===== src/rtl/control_unit_if.sv =====
// Mini-SRC control bundle: IR/stop in, datapath strobes and run out.
// The controller drives through master; the datapath listens through slave.
interface control_unit_if;
    logic [31:0] ir;
    logic        stop;
    logic        run;
    logic        PCout, Zlowout, Zhighout, MDRout, HIout, LOout;
    logic        InPortout, Cout, BAout;
    logic        PCin, MARin, MDRin, IRin, Yin, Zlowin, Zhighin;
    logic        HIin, LOin, OutPortin, InPortin, CONin;
    logic        Gra, Grb, Grc, Rin, Rout;
    logic        IncPC, Read, Write;
    logic [4:0]  alu_op;

    modport master (
        input  ir, stop,
        output run,
        output PCout, Zlowout, Zhighout, MDRout, HIout, LOout,
        output InPortout, Cout, BAout,
        output PCin, MARin, MDRin, IRin, Yin, Zlowin, Zhighin,
        output HIin, LOin, OutPortin, InPortin, CONin,
        output Gra, Grb, Grc, Rin, Rout,
        output IncPC, Read, Write, alu_op
    );

    modport slave (
        output ir, stop,
        input  run,
        input  PCout, Zlowout, Zhighout, MDRout, HIout, LOout,
        input  InPortout, Cout, BAout,
        input  PCin, MARin, MDRin, IRin, Yin, Zlowin, Zhighin,
        input  HIin, LOin, OutPortin, InPortin, CONin,
        input  Gra, Grb, Grc, Rin, Rout,
        input  IncPC, Read, Write, alu_op
    );
endinterface


===== src/rtl/control_unit.sv =====
// Hardwired Moore controller for the Mini-SRC datapath.
// Fetch T0..T2, per-class execute states, sticky stop leading to HALT.
module control_unit #(
    parameter int OPW = 5
) (
    input  logic          clock,
    input  logic          clear,
    control_unit_if.master bus
);
    localparam logic [OPW-1:0] OP_LD   = 5'b00000;
    localparam logic [OPW-1:0] OP_LDI  = 5'b00001;
    localparam logic [OPW-1:0] OP_ST   = 5'b00010;
    localparam logic [OPW-1:0] OP_ADD  = 5'b00011;
    localparam logic [OPW-1:0] OP_SUB  = 5'b00100;
    localparam logic [OPW-1:0] OP_AND  = 5'b00101;
    localparam logic [OPW-1:0] OP_OR   = 5'b00110;
    localparam logic [OPW-1:0] OP_ADDI = 5'b01100;
    localparam logic [OPW-1:0] OP_ANDI = 5'b01101;
    localparam logic [OPW-1:0] OP_ORI  = 5'b01110;
    localparam logic [OPW-1:0] OP_HALT = 5'b11011;

    typedef enum logic [4:0] {
        S_RESET, S_T0, S_T1, S_T2,
        S_LD3, S_LD4, S_LD5, S_LD6, S_LD7,
        S_LDI3, S_LDI4, S_LDI5,
        S_ST3, S_ST4, S_ST5, S_ST6, S_ST7,
        S_R3, S_R4, S_R5,
        S_I3, S_I4, S_I5,
        S_HALT
    } state_t;

    state_t         state, nxt;
    logic           stop_q;
    logic           done;
    logic [OPW-1:0] op;
    logic [OPW-1:0] op_q;
    logic [OPW-1:0] imm_alu;

    assign op = bus.ir[31:27];

    always_ff @(posedge clock or negedge clear) begin
        if (!clear) begin
            state  <= S_RESET;
            stop_q <= 1'b0;
            op_q   <= '0;
        end else begin
            state  <= nxt;
            stop_q <= (nxt == S_T0) ? 1'b0 : (stop_q | bus.stop);
            if (state == S_T2)
                op_q <= op;
        end
    end

    always_comb begin
        nxt  = state;
        done = 1'b0;
        unique case (state)
            S_RESET: nxt = S_T0;
            S_T0:    nxt = S_T1;
            S_T1:    nxt = S_T2;
            S_T2: begin
                case (op)
                    OP_LD:   nxt = S_LD3;
                    OP_LDI:  nxt = S_LDI3;
                    OP_ST:   nxt = S_ST3;
                    OP_ADD, OP_SUB,
                    OP_AND, OP_OR:
                             nxt = S_R3;
                    OP_ADDI, OP_ANDI,
                    OP_ORI:  nxt = S_I3;
                    OP_HALT: nxt = S_HALT;
                    default: done = 1'b1;
                endcase
            end
            S_LD3:  nxt = S_LD4;
            S_LD4:  nxt = S_LD5;
            S_LD5:  nxt = S_LD6;
            S_LD6:  nxt = S_LD7;
            S_LD7:  done = 1'b1;
            S_LDI3: nxt = S_LDI4;
            S_LDI4: nxt = S_LDI5;
            S_LDI5: done = 1'b1;
            S_ST3:  nxt = S_ST4;
            S_ST4:  nxt = S_ST5;
            S_ST5:  nxt = S_ST6;
            S_ST6:  nxt = S_ST7;
            S_ST7:  done = 1'b1;
            S_R3:   nxt = S_R4;
            S_R4:   nxt = S_R5;
            S_R5:   done = 1'b1;
            S_I3:   nxt = S_I4;
            S_I4:   nxt = S_I5;
            S_I5:   done = 1'b1;
            S_HALT: nxt = S_HALT;
            default: nxt = S_RESET;
        endcase
        // a stop seen on this very edge still counts
        if (done)
            nxt = (stop_q | bus.stop) ? S_HALT : S_T0;
    end

    assign imm_alu = (op_q == OP_ANDI) ? OP_AND :
                     (op_q == OP_ORI)  ? OP_OR  : OP_ADD;

    always_comb begin
        bus.run       = (state != S_RESET) && (state != S_HALT);
        bus.PCout     = 1'b0;
        bus.Zlowout   = 1'b0;
        bus.Zhighout  = 1'b0;
        bus.MDRout    = 1'b0;
        bus.HIout     = 1'b0;
        bus.LOout     = 1'b0;
        bus.InPortout = 1'b0;
        bus.Cout      = 1'b0;
        bus.BAout     = 1'b0;
        bus.PCin      = 1'b0;
        bus.MARin     = 1'b0;
        bus.MDRin     = 1'b0;
        bus.IRin      = 1'b0;
        bus.Yin       = 1'b0;
        bus.Zlowin    = 1'b0;
        bus.Zhighin   = 1'b0;
        bus.HIin      = 1'b0;
        bus.LOin      = 1'b0;
        bus.OutPortin = 1'b0;
        bus.InPortin  = 1'b0;
        bus.CONin     = 1'b0;
        bus.Gra       = 1'b0;
        bus.Grb       = 1'b0;
        bus.Grc       = 1'b0;
        bus.Rin       = 1'b0;
        bus.Rout      = 1'b0;
        bus.IncPC     = 1'b0;
        bus.Read      = 1'b0;
        bus.Write     = 1'b0;
        bus.alu_op    = '0;
        unique case (state)
            S_T0: begin
                bus.PCout = 1'b1; bus.MARin = 1'b1;
                bus.IncPC = 1'b1; bus.PCin  = 1'b1;
            end
            S_T1: begin
                bus.Read = 1'b1; bus.MDRin = 1'b1;
            end
            S_T2: begin
                bus.MDRout = 1'b1; bus.IRin = 1'b1;
            end
            S_LD3, S_LDI3, S_ST3: begin
                bus.Grb = 1'b1; bus.BAout = 1'b1; bus.Yin = 1'b1;
            end
            S_LD4, S_LDI4, S_ST4: begin
                bus.Cout   = 1'b1; bus.Zlowin = 1'b1;
                bus.alu_op = OP_ADD;
            end
            S_LD5, S_ST5: begin
                bus.Zlowout = 1'b1; bus.MARin = 1'b1;
            end
            S_LD6: begin
                bus.Read = 1'b1; bus.MDRin = 1'b1;
            end
            S_LD7: begin
                bus.MDRout = 1'b1; bus.Gra = 1'b1; bus.Rin = 1'b1;
            end
            S_ST6: begin
                bus.Gra = 1'b1; bus.Rout = 1'b1; bus.MDRin = 1'b1;
            end
            S_ST7: bus.Write = 1'b1;
            S_R3, S_I3: begin
                bus.Grb = 1'b1; bus.Rout = 1'b1; bus.Yin = 1'b1;
            end
            S_R4: begin
                bus.Grc    = 1'b1; bus.Rout = 1'b1;
                bus.Zlowin = 1'b1; bus.alu_op = op_q;
            end
            S_I4: begin
                bus.Cout   = 1'b1; bus.Zlowin = 1'b1;
                bus.alu_op = imm_alu;
            end
            S_LDI5, S_R5, S_I5: begin
                bus.Zlowout = 1'b1; bus.Gra = 1'b1; bus.Rin = 1'b1;
            end
            default: ;
        endcase
    end
endmodule


===== src/flat_wrapper.sv =====
// flat-port wrapper written by rule: the top's interface ports become plain ports
module control_unit_flat 
#(
    parameter int OPW = 5
)
  (clock, clear, bus_ir, bus_stop, bus_run, bus_PCout, bus_Zlowout, bus_Zhighout, bus_MDRout, bus_HIout, bus_LOout, bus_InPortout, bus_Cout, bus_BAout, bus_PCin, bus_MARin, bus_MDRin, bus_IRin, bus_Yin, bus_Zlowin, bus_Zhighin, bus_HIin, bus_LOin, bus_OutPortin, bus_InPortin, bus_CONin, bus_Gra, bus_Grb, bus_Grc, bus_Rin, bus_Rout, bus_IncPC, bus_Read, bus_Write, bus_alu_op);
  control_unit_if bus_i ();
  input  logic clock;
  input  logic clear;
  input wire logic [$bits(bus_i.ir)-1:0] bus_ir;
  input wire logic [$bits(bus_i.stop)-1:0] bus_stop;
  output wire logic [$bits(bus_i.run)-1:0] bus_run;
  output wire logic [$bits(bus_i.PCout)-1:0] bus_PCout;
  output wire logic [$bits(bus_i.Zlowout)-1:0] bus_Zlowout;
  output wire logic [$bits(bus_i.Zhighout)-1:0] bus_Zhighout;
  output wire logic [$bits(bus_i.MDRout)-1:0] bus_MDRout;
  output wire logic [$bits(bus_i.HIout)-1:0] bus_HIout;
  output wire logic [$bits(bus_i.LOout)-1:0] bus_LOout;
  output wire logic [$bits(bus_i.InPortout)-1:0] bus_InPortout;
  output wire logic [$bits(bus_i.Cout)-1:0] bus_Cout;
  output wire logic [$bits(bus_i.BAout)-1:0] bus_BAout;
  output wire logic [$bits(bus_i.PCin)-1:0] bus_PCin;
  output wire logic [$bits(bus_i.MARin)-1:0] bus_MARin;
  output wire logic [$bits(bus_i.MDRin)-1:0] bus_MDRin;
  output wire logic [$bits(bus_i.IRin)-1:0] bus_IRin;
  output wire logic [$bits(bus_i.Yin)-1:0] bus_Yin;
  output wire logic [$bits(bus_i.Zlowin)-1:0] bus_Zlowin;
  output wire logic [$bits(bus_i.Zhighin)-1:0] bus_Zhighin;
  output wire logic [$bits(bus_i.HIin)-1:0] bus_HIin;
  output wire logic [$bits(bus_i.LOin)-1:0] bus_LOin;
  output wire logic [$bits(bus_i.OutPortin)-1:0] bus_OutPortin;
  output wire logic [$bits(bus_i.InPortin)-1:0] bus_InPortin;
  output wire logic [$bits(bus_i.CONin)-1:0] bus_CONin;
  output wire logic [$bits(bus_i.Gra)-1:0] bus_Gra;
  output wire logic [$bits(bus_i.Grb)-1:0] bus_Grb;
  output wire logic [$bits(bus_i.Grc)-1:0] bus_Grc;
  output wire logic [$bits(bus_i.Rin)-1:0] bus_Rin;
  output wire logic [$bits(bus_i.Rout)-1:0] bus_Rout;
  output wire logic [$bits(bus_i.IncPC)-1:0] bus_IncPC;
  output wire logic [$bits(bus_i.Read)-1:0] bus_Read;
  output wire logic [$bits(bus_i.Write)-1:0] bus_Write;
  output wire logic [$bits(bus_i.alu_op)-1:0] bus_alu_op;
  assign bus_i.ir = bus_ir;
  assign bus_i.stop = bus_stop;
  assign bus_run = bus_i.run;
  assign bus_PCout = bus_i.PCout;
  assign bus_Zlowout = bus_i.Zlowout;
  assign bus_Zhighout = bus_i.Zhighout;
  assign bus_MDRout = bus_i.MDRout;
  assign bus_HIout = bus_i.HIout;
  assign bus_LOout = bus_i.LOout;
  assign bus_InPortout = bus_i.InPortout;
  assign bus_Cout = bus_i.Cout;
  assign bus_BAout = bus_i.BAout;
  assign bus_PCin = bus_i.PCin;
  assign bus_MARin = bus_i.MARin;
  assign bus_MDRin = bus_i.MDRin;
  assign bus_IRin = bus_i.IRin;
  assign bus_Yin = bus_i.Yin;
  assign bus_Zlowin = bus_i.Zlowin;
  assign bus_Zhighin = bus_i.Zhighin;
  assign bus_HIin = bus_i.HIin;
  assign bus_LOin = bus_i.LOin;
  assign bus_OutPortin = bus_i.OutPortin;
  assign bus_InPortin = bus_i.InPortin;
  assign bus_CONin = bus_i.CONin;
  assign bus_Gra = bus_i.Gra;
  assign bus_Grb = bus_i.Grb;
  assign bus_Grc = bus_i.Grc;
  assign bus_Rin = bus_i.Rin;
  assign bus_Rout = bus_i.Rout;
  assign bus_IncPC = bus_i.IncPC;
  assign bus_Read = bus_i.Read;
  assign bus_Write = bus_i.Write;
  assign bus_alu_op = bus_i.alu_op;
  control_unit #(.OPW(OPW)) u_core (.clock(clock), .clear(clear), .bus(bus_i));
endmodule

===== config.mk =====
export PLATFORM = asap7
export DESIGN_NAME = control_unit_flat
export DESIGN_NICKNAME = d
export VERILOG_FILES = /design/src/rtl/control_unit_if.sv /design/src/rtl/control_unit.sv /design/src/flat_wrapper.sv
export SDC_FILE = /design/constraint.sdc
export NUM_CORES = 1
export LEC_CHECK = 0
export BUFFER_PORTS_ARGS = -buffer_cell BUFx2_ASAP7_75t_R
export CAP_MARGIN = 30
export CORE_UTILIZATION = 40
export CORNER = TC
export CTS_CLUSTER_SIZE = 30
export DETAILED_ROUTE_END_ITERATION = 10
export GPL_ROUTABILITY_DRIVEN = 0
export PLACE_DENSITY_LB_ADDON = 0.15
export SLEW_MARGIN = 5
export SYNTH_ARGS = -nofsm -noshare
export SYNTH_HDL_FRONTEND = slang
export SYNTH_SLANG_ARGS = --single-unit

===== constraint.sdc =====
# times in ps, capacitances in fF
create_clock -name clock -period 310 [get_ports clock]
set_clock_uncertainty 5 [all_clocks]
set_input_delay 62 -clock clock [delete_from_list [all_inputs] [get_ports clock]]
set_output_delay 62 -clock clock [all_outputs]
set_load 0.5 [all_outputs]

Word level (Yosys, flattened, before mapping)

Cells that the tools add are included.

Equality and inequality tests: 37
Mux-type cells: 26
Bitwise logic cells: 1
Reductions and logical operators: 21

Operator list:

| cell                                          | number |
|---|---|
| one-hot mux 5 bit (20 select lines)           | 1 |
| == test 5 x 4 -> 1 bit, second input constant | 13 |
| == test 5 bit, second input constant          | 9 |
| == test 5 x 3 -> 1 bit, second input constant | 7 |
| one-hot mux 5 bit (6 select lines)            | 1 |
| OR reduction 5 bit                            | 5 |
| == test 5 x 2 -> 1 bit, second input constant | 4 |
| 2-to-1 mux 1 bit                              | 18 |
| OR reduction 4 bit                            | 4 |
| == test 5 x 1 -> 1 bit, second input constant | 3 |
| 2-to-1 mux 5 bit                              | 3 |
| one-hot mux 5 bit (3 select lines)            | 1 |
| OR reduction 3 bit                            | 5 |
| OR reduction 11 bit                           | 1 |
| logical NOT 5 bit                             | 2 |
| inequality test 5 bit, second input constant  | 1 |
| nonzero test 5 bit                            | 1 |
| OR reduction 2 bit                            | 2 |
| 2-to-1 mux 3 bit                              | 1 |
| one-hot mux 1 bit (2 select lines)            | 1 |
| logical AND 1 bit                             | 1 |
| bitwise OR 1 bit                              | 1 |

Bits in registers: 11
Output and inout bits: 35
Word-level logic and storage cells: 88

Logic depth before layout (Yosys ltp)

Gate-level depths: netlist of the first run.

Depth in word-level cells: 7
Depth in mapped cells: 8
Depth with buffers taken out: 7

Least setup slack after synthesis of the first run

Ideal clock, no wire load.

Path type: reg2reg
From: register u_core.state[2]
To: register u_core.stop_q
Library setup time: 19.0 ps
Data arrival time: 289.4 ps
Data required time: 286.0 ps
Path slack: -3.4 ps
Cell stages (with the launch flop): 8
Cell sequence: DFFASRHQNx1 > INVx1 > OR4x2 > OR4x1 > NAND2x1 > AO221x1 > BUFx6f > OA31x2

Cells in the longest elaborated chain, start to end: 6
Elaborated cells on any way between the ends: 31
Classes of those cells: eq/ne: 24; mux: 5; reduce/logical: 2

RTL lines:

| element                                                                                          | line               | text |
|---|---|---|
| start: declaration                                                                               | control_unit.sv:32 | `state_t state, nxt;` |
| start signal: assignment                                                                         | control_unit.sv:47 | `state <= nxt;` |
| == test 5 x 4 -> 1 bit / == test 5 bit (equally long branches)                                   | control_unit.sv:57 | `unique case (state)` |
| OR reduction 5 bit (no line)                                                                     | n/a                |  |
| one-hot mux 5 bit (20 select lines) / one-hot mux 1 bit (2 select lines) (equally long branches) | control_unit.sv:57 |  |
| 2-to-1 mux 5 bit *                                                                               | control_unit.sv:98 | `if (done)` |
| net u_core.nxt[2]                                                                                | control_unit.sv:32 |  |
| == test 5 x 1 -> 1 bit *                                                                         | control_unit.sv:48 | `stop_q <= (nxt == S_T0) ? 1'b0 : (stop_q \| bus.stop);` |
| 2-to-1 mux 1 bit *                                                                               | control_unit.sv:48 |  |
| end signal: assignment                                                                           | control_unit.sv:48 |  |
| end: declaration                                                                                 | control_unit.sv:33 | `logic stop_q;` |

Mark *: on every way through the listed nets, which the timed path passes. The rest lies on a longest branch.
A chain may end at the register's enable or synchronous reset.

Final worst setup path of the first run

From: register u_core.state[2]
To: output port bus_Gra

Cells in the longest elaborated chain, start to end: 3
Elaborated cells on any way between the ends: 7
Classes of those cells: eq/ne: 5; mux: 1; reduce/logical: 1

RTL lines:

| element                                                        | line                | text |
|---|---|---|
| == test 5 x 4 -> 1 bit / == test 5 bit (equally long branches) | control_unit.sv:137 | `unique case (state)` |
| OR reduction 5 bit (no line) *                                 | n/a                 |  |
| 2-to-1 mux 1 bit *                                             | control_unit.sv:137 |  |
| end: declaration                                               | flat_wrapper.sv:34  | `output wire logic [$bits(bus_i.Gra)-1:0] bus_Gra;` |

Mark *: on every way between the ends. The rest lies on a longest branch, timed or not.

==> metrics.csv, run 1 <==
stage;metric;value;unit
synth;synth_top_area_cell;DFFASRHQNx1;
route;via_count;1844;
global_route;overflow;0;
synth;yosysUniqueCellTypes;29;
synth;synthFlopType;DFFASRHQNx1;
global_route;grt_pass1_vias;1665;
global_route;grt_max_degree;19;
synth;yosysMostFrequentCell;BUFx2;
cts;postCtsHoldBufs;0;
timing;maxSlewViolCount;0;
timing;fmax;3060;MHz
route;post_drt_wl_per_cell;1.62;um
timing;hold_violations;0;
critical_path;critPathArrivalTime;260;ps
power;p_leak;36.0;nW
synth;async_reset_ff_frac;1.00;
timing;fin_crit;327;ps
timing;post-route-worst-setup-slack;-16.9;ps
route;avgViaCountPerCell;6.19;
placement;io_buffers;32;
synth;syn-cell-area;19.6;sq um
placement;place_hpwl;350;um
floorplanning;rows;25;
floorplanning;core;46.7;sq um
timing;min_period_over_period;1.05;
layout;num_antenna_cells;0;
cts;clkTransAtPathRegs;20;ps
layout;drive_above_1_share;0.500;
synth;synth.top_cell.area_share;0.213;
synth;synth_area_leaders;DFFASRHQNx1, AO21x1, BUFx2, AND2x2, AND3x1;
cts;cts_sinks;11;
route;drt_iter0_drc;38;
timing;finalSetupViolCount;17;
status;violations;setup timing;
floorplanning;die_h;8.99;um
hold_path;min_path_type;in2async;
critical_path;crit_type;reg2out;
critical_path;r2r_setup_slack;1;ps
floorplanning;dieArea;80.8;sq um
synth;synth_seq_cells;11;
synth;syn_area_per_cell;0.107;sq um
power;ir_worst_vdd;0.000852;V
synth;synthCells;183;
job;drv_cap;0;
critical_path;reg2reg_from;u_core.state[2];
layout;final_util;0.590;
status;outcome;complete, but fails checks;
power;finalPower;0.0653;mW
route;drc;0;
synth;synth_comb_area_leader;simple AND/OR/NAND/NOR gates;
synth;synth_fa_ha_area_frac;0;
synth;synth_xor_area_frac;0.0410;
timing;rsz0062_at_grt;yes;
cts;clk_latency;40;ps
timing;worstMarginPinSlew;50.6;ps
power;powerDensity;2370;nW/um^2
synth;seq_area_frac_synth;0.213;
floorplanning;pin_count;70;
critical_path;cp_data_required_time;243;ps
critical_path;r2r-end;u_core.stop_q;
layout;num-nets-final;284;
route;first_pass_iters;2;
floorplanning;initial_core_util;0.419;
critical_path;r2r.worst_path.cells;7;
critical_path;crit_path_max_fanout;4;
synth;synth_compound_area_frac;0.262;
route;wirelength;483;um
cts;tritoncts;done;
cts;cts_buffers;3;
synth;synthSimpleGateAreaFrac;0.333;
global_route;grt_pass1_wl;720;um
global_route;grt_usage;0.0702;
floorplanning;die_w;8.99;um
layout;syn_to_final_growth;40.8;%
route;drtAntennaViolNets;0;
critical_path;start_kind;flip-flop;
synth;yosysWarnings;1;
placement;pre_cts_ws;3.58;ps
cts;htreeDepth;1;
timing;finalSetupTns;-157;ps
cts;root_buffer;BUFx2;
critical_path;end_kind;primary output;
cts;clk_path_buf_depth;2;
synth;synth_common_cells;BUFx2, AO21x1, INVx1;
timing;maxSlewHeadroom;0.842;
timing repair:
item,CTS,global route
gates cloned,0,1
gates resized for setup,31,27
pin swaps,3,14
endpoints found under the setup margin,21,22
setup buffers,10,14
placed cells by master, fill, tap and decap left out, types with 2 or more instances in the layout:
cell type	Yosys	final
AND2x2	15	11
AND2x4	0	4
AND3x1	15	14
AND4x1	5	5
AO21x1	21	21
AO32x1	2	2
AOI21x1	2	2
BUFx2	23	19
BUFx3	0	37
BUFx6f	2	14
DFFASRHQNx1	11	11
INVx1	19	16
NAND2x1	10	8
NAND2x2	1	3
NOR2x1	11	9
NOR2x2	0	2
OA211x2	5	5
OA21x2	9	9
OA31x2	2	2
OAI21x1	4	4
OR2x2	5	5
OR3x1	6	6
OR4x1	2	2
TIEHIx1	1	11
TIELOx1	1	10
XNOR2x2	2	2
XOR2x2	3	3
stage by stage:
stage,hold slack (ps),instance area [sq um],std cells
global route,13.0,27.5,298
floorplan,35.8,20.4,202
detailed placement,61.7,23.4,271
finish,13.3,27.5,298
CTS,14.4,25.4,284
global placement,61.0,23.4,271
state kept, by name, summed over array words and instances, names as in the netlist:
| signal | cells |
|---|---|
| u_core.stop_q | 1 |
| u_core.op_q | 5 |
| u_core.state | 5 |
logic make-up (layout without fill, tap and decap cells):
group / after synthesis / count (layout)
and+or+nand+nor: 72 / 72
AOI/OAI and AO/OA: 48 / 48
buffers and inverters: 45 / 91
DFF: 11 / 11
xor gates and xnor gates: 5 / 5
other: 2 / 21
critical path: stages, from the launching register on:
cell and delay, ps:
DFFASRHQNx1 77, BUFx3 30, INVx3 9, BUFx6f 18
NAND2x2 10, AO21x1 25, OA21x2 20, OAI21x1 12
BUFx3 19
worst max path at each step:
| stage | from | endpoint | slack (ps) |
|---|---|---|---|
| 6_report | u_core.state[2] | bus_Gra | -17 |
| 5_1_grt | u_core.state[2] | bus_Zlowin | -28 |
| 4_1_cts | u_core.state[2] | bus_alu_op[0] | -18 |
| 3_5_place_dp | u_core.state[3] | u_core.stop_q | 4 |
| 3_3_place_gp | u_core.state[3] | u_core.stop_q | 4 |
| 2_1_floorplan | u_core.state[3] | u_core.stop_q | 3 |
power breakdown:
part | switching, mW | leakage (nW) | internal, mW
clock | 0.0138 | 0.273 | 0.0131
sequential | 0 | 1.88 | 0.0285
combinational | 0.00634 | 33.8 | 0.00352
layout make-up:
type / instances / area [sq um]
clock buffers: 4 / 0.292
fillers: 269 / 19.1
inverters: 20 / 1.02
multi-input cells: 125 / 13.0
flip-flops and latches: 11 / 4.17
well taps: 50 / 1.46
tie cells: 21 / 0.919
repair buffers: 67 / 6.63
metal layers:
metal,track usage,part of all wire,vias up,routed length (um)
M7,0,0,-,0
M6,0,0,0,0
M5,0.0253,0.054,0,26
M4,0.0210,0.085,39,41
M3,0.156,0.54,116,259
M2,0.135,0.32,976,155
M1,-,-,713,-
Note: power is estimated with default switching activity, not from simulation.
==> inputs of run 2 (changes only) <==
- PLACE_DENSITY: unset -> 0.72
- PLACE_DENSITY_LB_ADDON: 0.15 -> unset
==> metrics.csv, run 2 (synthesized netlist as in run 1, its figures left out) <==
stage;metric;value;unit
power;p_int;0.0451;mW
power;power_frac_clock;0.402;
floorplanning;rows;25;
timing;maxSlewHeadroom;0.828;
timing;rsz0062_at_grt;yes;
global_route;overflow;0;
timing;min_period_over_period;1.05;
timing;post-route-worst-setup-slack;-16.6;ps
placement;pre_cts_ws;12.8;ps
route;drc;0;
layout;final_cell_mix;BUFx3, AO21x1, BUFx2;
global_route;grt_usage;0.0652;
power;p_comb_frac;0.152;
route;topRoutingLayerUsed;M5;
cts;clkTransAtPathRegs;19;ps
route;m2_length;157;um
placement;place_hpwl;331;um
critical_path;critPathArrivalTime;260;ps
global_route;grt_max_degree;14;
route;via_count;1746;
cts;tritoncts;done;
layout;final_common_cell;BUFx3;
critical_path;crit_path_max_fanout;5;
critical_path;end_kind;primary output;
route;first_pass_iters;4;
floorplanning;initial_core_util;0.419;
floorplanning;core;46.7;sq um
status;outcome;complete, but fails checks;
power;switching_share;0.294;
layout;syn_to_final_growth;39.0;%
route;wirelength;422;um
job;drv_cap;0;
cts;htreeDepth;1;
placement;dp_cells;277;
timing;finalSetupViolCount;12;
global_route;grt_pass1_wl;693;um
power;finalPower;0.0639;mW
route;route.m3.wl;203;um
layout;final_util;0.583;
power;powerDensity;2350;nW/um^2
layout;final_cell_count_no_fill;295;
placement;placed_cell_area;23.8;sq um
floorplanning;dieArea;80.8;sq um
cts;cts_buffers;3;
timing;worstMarginPinSlew;55.0;ps
power;ir_worst_vdd;0.000822;V
layout;drive_above_1_share;0.502;
timing;fmax;3060;MHz
power;p_leak;34.7;nW
global_route;grt_pass1_vias;1579;
floorplanning;die_w;8.99;um
route;post_drt_wl_per_cell;1.43;um
layout;num-nets-final;281;
timing;maxSlewViolCount;0;
floorplanning;die_h;8.99;um
route;drt_iter0_drc;18;
route;avgViaCountPerCell;5.92;
floorplanning;pin_count;70;
power;p_sw;0.0188;mW
timing;fin_crit;327;ps
cts;clk_latency;39;ps
critical_path;crit_type;reg2out;
route;drtAntennaViolNets;0;
status;violations;setup timing;
cts;root_buffer;BUFx2;
power;p_seq_frac;0.446;
layout;num_antenna_cells;0;
route;wl_m4;43;um
cts;clk_path_buf_depth;2;
timing;hold_violations;0;
critical_path;cp_data_required_time;243;ps
critical_path;start_kind;flip-flop;
placement;io_buffers;32;
layout;largestRegisters;u_core.op_q x5, u_core.state x5, u_core.stop_q x1;
critical_path;r2r_setup_slack;1;ps
hold_path;min_path_type;in2async;
layout;stdcell_area;27.2;sq um
cts;cts_sinks;11;
==> run 2: worst paths after layout <==
check | from | end | cells after the start
max in group asynchronous | clear | u_core.state[3] | 1
worst max register to register | u_core.state[3] | u_core.stop_q | 7
worst max-delay path | u_core.state[2] | bus_Rout | 6
worst min-delay path | clear | u_core.op_q[4] | 1
min in group clock | bus_stop | u_core.state[4] | 5
worst min register to register | u_core.op_q[4] | u_core.op_q[4] | 2
==> run 2: cell type report <==
type / count / area (sq um)
fillers: 262 / 19.5
multi-input cells: 125 / 13.2
repair buffers: 64 / 6.17
flip-flops and latches: 11 / 4.17
well taps: 50 / 1.46
inverters: 20 / 0.962
tie cells: 21 / 0.919
clock buffers: 4 / 0.292
==> run 2: worst max-delay path: stages (launching register included) <==
cell and delay (ps):
DFFASRHQNx1 79, BUFx6f 32, BUFx6f 19, XOR2x2 33, AO21x1 18, AO21x1 20, BUFx3 17
==> run 2: metrics by stage <==
step,hold slack (ps),TNS [ps]
CTS,13.1,-113
detailed placement,59.9,0
floorplan,35.8,0
global route,11.7,-263
finish,12.7,-109
global placement,60.0,0
==> run 2: repair_timing <==
action                     CTS  global route
gates resized for setup     28            22
setup endpoints to repair   20            24
setup buffers               11             7
pin swaps                    6            13
hold buffers                 0             0
==> run 2: power groups by stage <==
stage          registers [mW]  clock network (mW)  logic [mW]
2_1_floorplan          0.0293                   0     0.00808
3_3_place_gp           0.0293                   0     0.00952
3_5_place_dp           0.0293                   0     0.00955
4_1_cts                0.0285              0.0260     0.00958
5_1_grt                0.0285              0.0279      0.0105
6_report               0.0285              0.0257     0.00970
==> run 2: layer usage <==
metal,global-route usage,up-vias
M7,0,-
M6,0,0
M1,-,707
M3,0.129,104
M2,0.149,913
M5,0.0242,0
M4,0.0136,22
==> inputs of run 3 (changes only) <==
- ABC_AREA: unset -> 1
- PLACE_DENSITY: 0.72 -> 0.71
==> metrics.csv, run 3 <==
stage;metric;value;unit
route;drc;0;
timing;holdWs;12.9;ps
job;drv_cap;0;
route;drtAntennaViolNets;0;
layout;drive_above_1_share;0.451;
power;p_seq_frac;0.111;
floorplanning;initial_core_util;0.410;
power;p_sw;0.354;mW
timing;worstMarginPinSlew;51.0;ps
cts;htreeDepth;1;
layout;multiInputGateArea;15.6;sq um
cts;cts_buffers;3;
layout;fillCellCount;294;
global_route;grt_pass1_wl;829;um
floorplanning;dieArea;89.0;sq um
critical_path;critPathArrivalTime;276;ps
layout;regArea;4.17;sq um
power;p_int;0.408;mW
timing;finalSetupViolCount;18;
critical_path;cp_slowest_cell;DFFASRHQNx1;
route;via_count;1998;
layout;num-nets-final;340;
power;p_leak;32.9;nW
global_route;grt_max_degree;12;
timing;maxSlewHeadroom;0.841;
floorplanning;core;53.9;sq um
placement;pre_cts_ws;5.35;ps
route;post_drt_wl_per_cell;1.44;um
power;ir_worst_vdd;0.00401;V
timing;min_period_over_period;1.11;
critical_path;crit_chain;INVx3, NOR2x2, NAND2x2, NOR2x2, NOR2x1, INVx1, AO21x1, AO21x1, BUFx3;
floorplanning;pin_count;70;
critical_path;cp_data_required_time;243;ps
hold_path;min_path_type;in2async;
global_route;overflow;0;
placement;place_hpwl;385;um
route;wl_m4;39;um
synth;yosysWarnings;1;
route;wirelength;514;um
synth;synth_area_leaders;DFFASRHQNx1, NOR2x1, NAND2x1, AO21x1, INVx1;
synth;synth_seq_cells;11;
route;m2_length;180;um
timing;fin_crit;343;ps
timing;fmax;2910;MHz
critical_path;start_kind;flip-flop;
power;powerDensity;22700;nW/um^2
floorplanning;die_h;9.44;um
layout;syn_to_final_growth;52.1;%
route;route.m3.wl;275;um
layout;final_common_cell;BUFx3;
status;violations;setup timing;
power;power_frac_clock;0.036;
critical_path;cp_top_family;flip-flops;
cts;clk_latency;40;ps
route;drt_iter0_drc;50;
route;first_pass_iters;4;
power;finalPower;0.762;mW
cts;postCtsHoldBufs;0;
power;p_comb_frac;0.853;
timing;hold_violations;0;
placement;io_buffers;32;
synth;synthFlopType;DFFASRHQNx1;
status;outcome;complete, but fails checks;
critical_path;crit_path_max_fanout;2;
timing;rsz0062_at_grt;yes;
synth;synth_common_cells;NOR2x1, NAND2x1, INVx1;
synth;yosysMostFrequentCell;NOR2x1;
power;switching_share;0.464;
synth;synth.top_cell.area_share;0.189;
layout;num_antenna_cells;0;
synth;synth_top_area_cell;DFFASRHQNx1;
critical_path;critPathBufInv;3;
critical_path;crit_type;reg2out;
synth;seq_area_frac_synth;0.189;
layout;final_cell_count_no_fill;358;
synth;synthCells;207;
cts;clkTransAtPathRegs;22;ps
global_route;grt_pass1_vias;1934;
layout;stdcell_area;33.6;sq um
synth;syn-cell-area;22.1;sq um
layout;final_util;0.624;
layout;final_cell_mix;BUFx3, NOR2x1, NAND2x1;
critical_path;reg2reg_from;u_core.state[3];
floorplanning;rows;27;
critical_path;startpoint;u_core.state[3];
critical_path;slowest_delay;74;ps
cts;cts_sinks;11;
synth;syn_area_per_cell;0.107;sq um
cts;tritoncts;done;
timing;post-route-worst-setup-slack;-33.4;ps
timing;finalSetupTns;-398;ps
cts;clk_path_buf_depth;2;
synth;async_reset_ff_frac;1.00;
cts;root_buffer;BUFx2;
placement;placed_cell_area;27.5;sq um
floorplanning;die_w;9.44;um
synth;yosysUniqueCellTypes;28;
critical_path;end_kind;primary output;
timing;maxSlewViolCount;0;
layout;largestRegisters;u_core.op_q x5, u_core.state x5, u_core.stop_q x1;
global_route;grt_usage;0.0717;
placement;dp_cells;315;
route;avgViaCountPerCell;5.58;
run 3: cell types whose count changed in the layout (fill, tap and decap cells not counted), moves of 6 or more:
cell     previous run  this run
AND3x1             13         3
NOR2x1              9        29
INVx1              16        23
NAND2x1             7        28
OA21x2              9         2
NOR2x2              2         9
BUFx3              40        66
AO21x1             21        15
AOI21x1             2        10
run 3: power groups by stage:
stage / clock network (mW) / logic [mW] / registers [mW]
5_1_grt: 0.0292 / 0.675 / 0.0861
3_5_place_dp: 0 / 0.470 / 0.0889
3_3_place_gp: 0 / 0.466 / 0.0885
4_1_cts: 0.0276 / 0.597 / 0.0847
2_1_floorplan: 0 / 0.367 / 0.0831
6_report: 0.0272 / 0.650 / 0.0847
run 3: worst paths after layout:
path,end,slack [ps],cells past startpoint
worst max-delay path,bus_Gra,-33,9
worst min-delay path,u_core.state[2],13,1
worst max register to register,u_core.stop_q,0.3,13
worst min register to register,u_core.stop_q,68,2
max in group asynchronous,u_core.op_q[4],269,1
min in group clock,u_core.op_q[3],42,2
run 3: cell families (layout without fill, tap and decap cells):
logic type,Yosys count,count (layout),share of synthesized area
AO/OA/AOI/OAI,43,43,0.214
XOR/XNOR,1,1,0.00725
buffers and inverters,52,130,0.142
flip-flops,11,11,0.189
other,2,21,0.00396
AND/OR/NAND/NOR,98,98,0.444
run 3: timing repair:
action,in CTS,in global routing
setup endpoints to repair,24,25
setup buffers,28,13
gates resized for setup,50,12
pin swaps,13,13
run 3: per-layer routing:
layer,global-route usage,up-vias,part of all wire
M1,-,809,-
M4,0.0153,24,0.076
M2,0.149,1066,0.35
M3,0.159,99,0.54
M7,0,-,0
M6,0,0,0
M5,0.0213,0,0.035
run 3: worst reg2reg max path, stage delays in order, from the launching register on:
cell	delay [ps]
DFFASRHQNx1	74
BUFx6f	30
BUFx3	23
NOR3x2	14
BUFx3	20
BUFx3	17
NAND2x1	9
NAND2x1	13
NOR2x1	13
NAND2x1	14
NOR2x1	19
OAI21x1	16
NOR2x1	14
AOI21x1	13
run 3: area by class of cell:
class / instances / share of cell area
multi-input combinational: 142 / 0.465
timing repair buffer: 93 / 0.279
sequential: 11 / 0.124
inverter: 33 / 0.0490
tap: 54 / 0.0468
tie: 21 / 0.0273
clock buffer: 4 / 0.00867
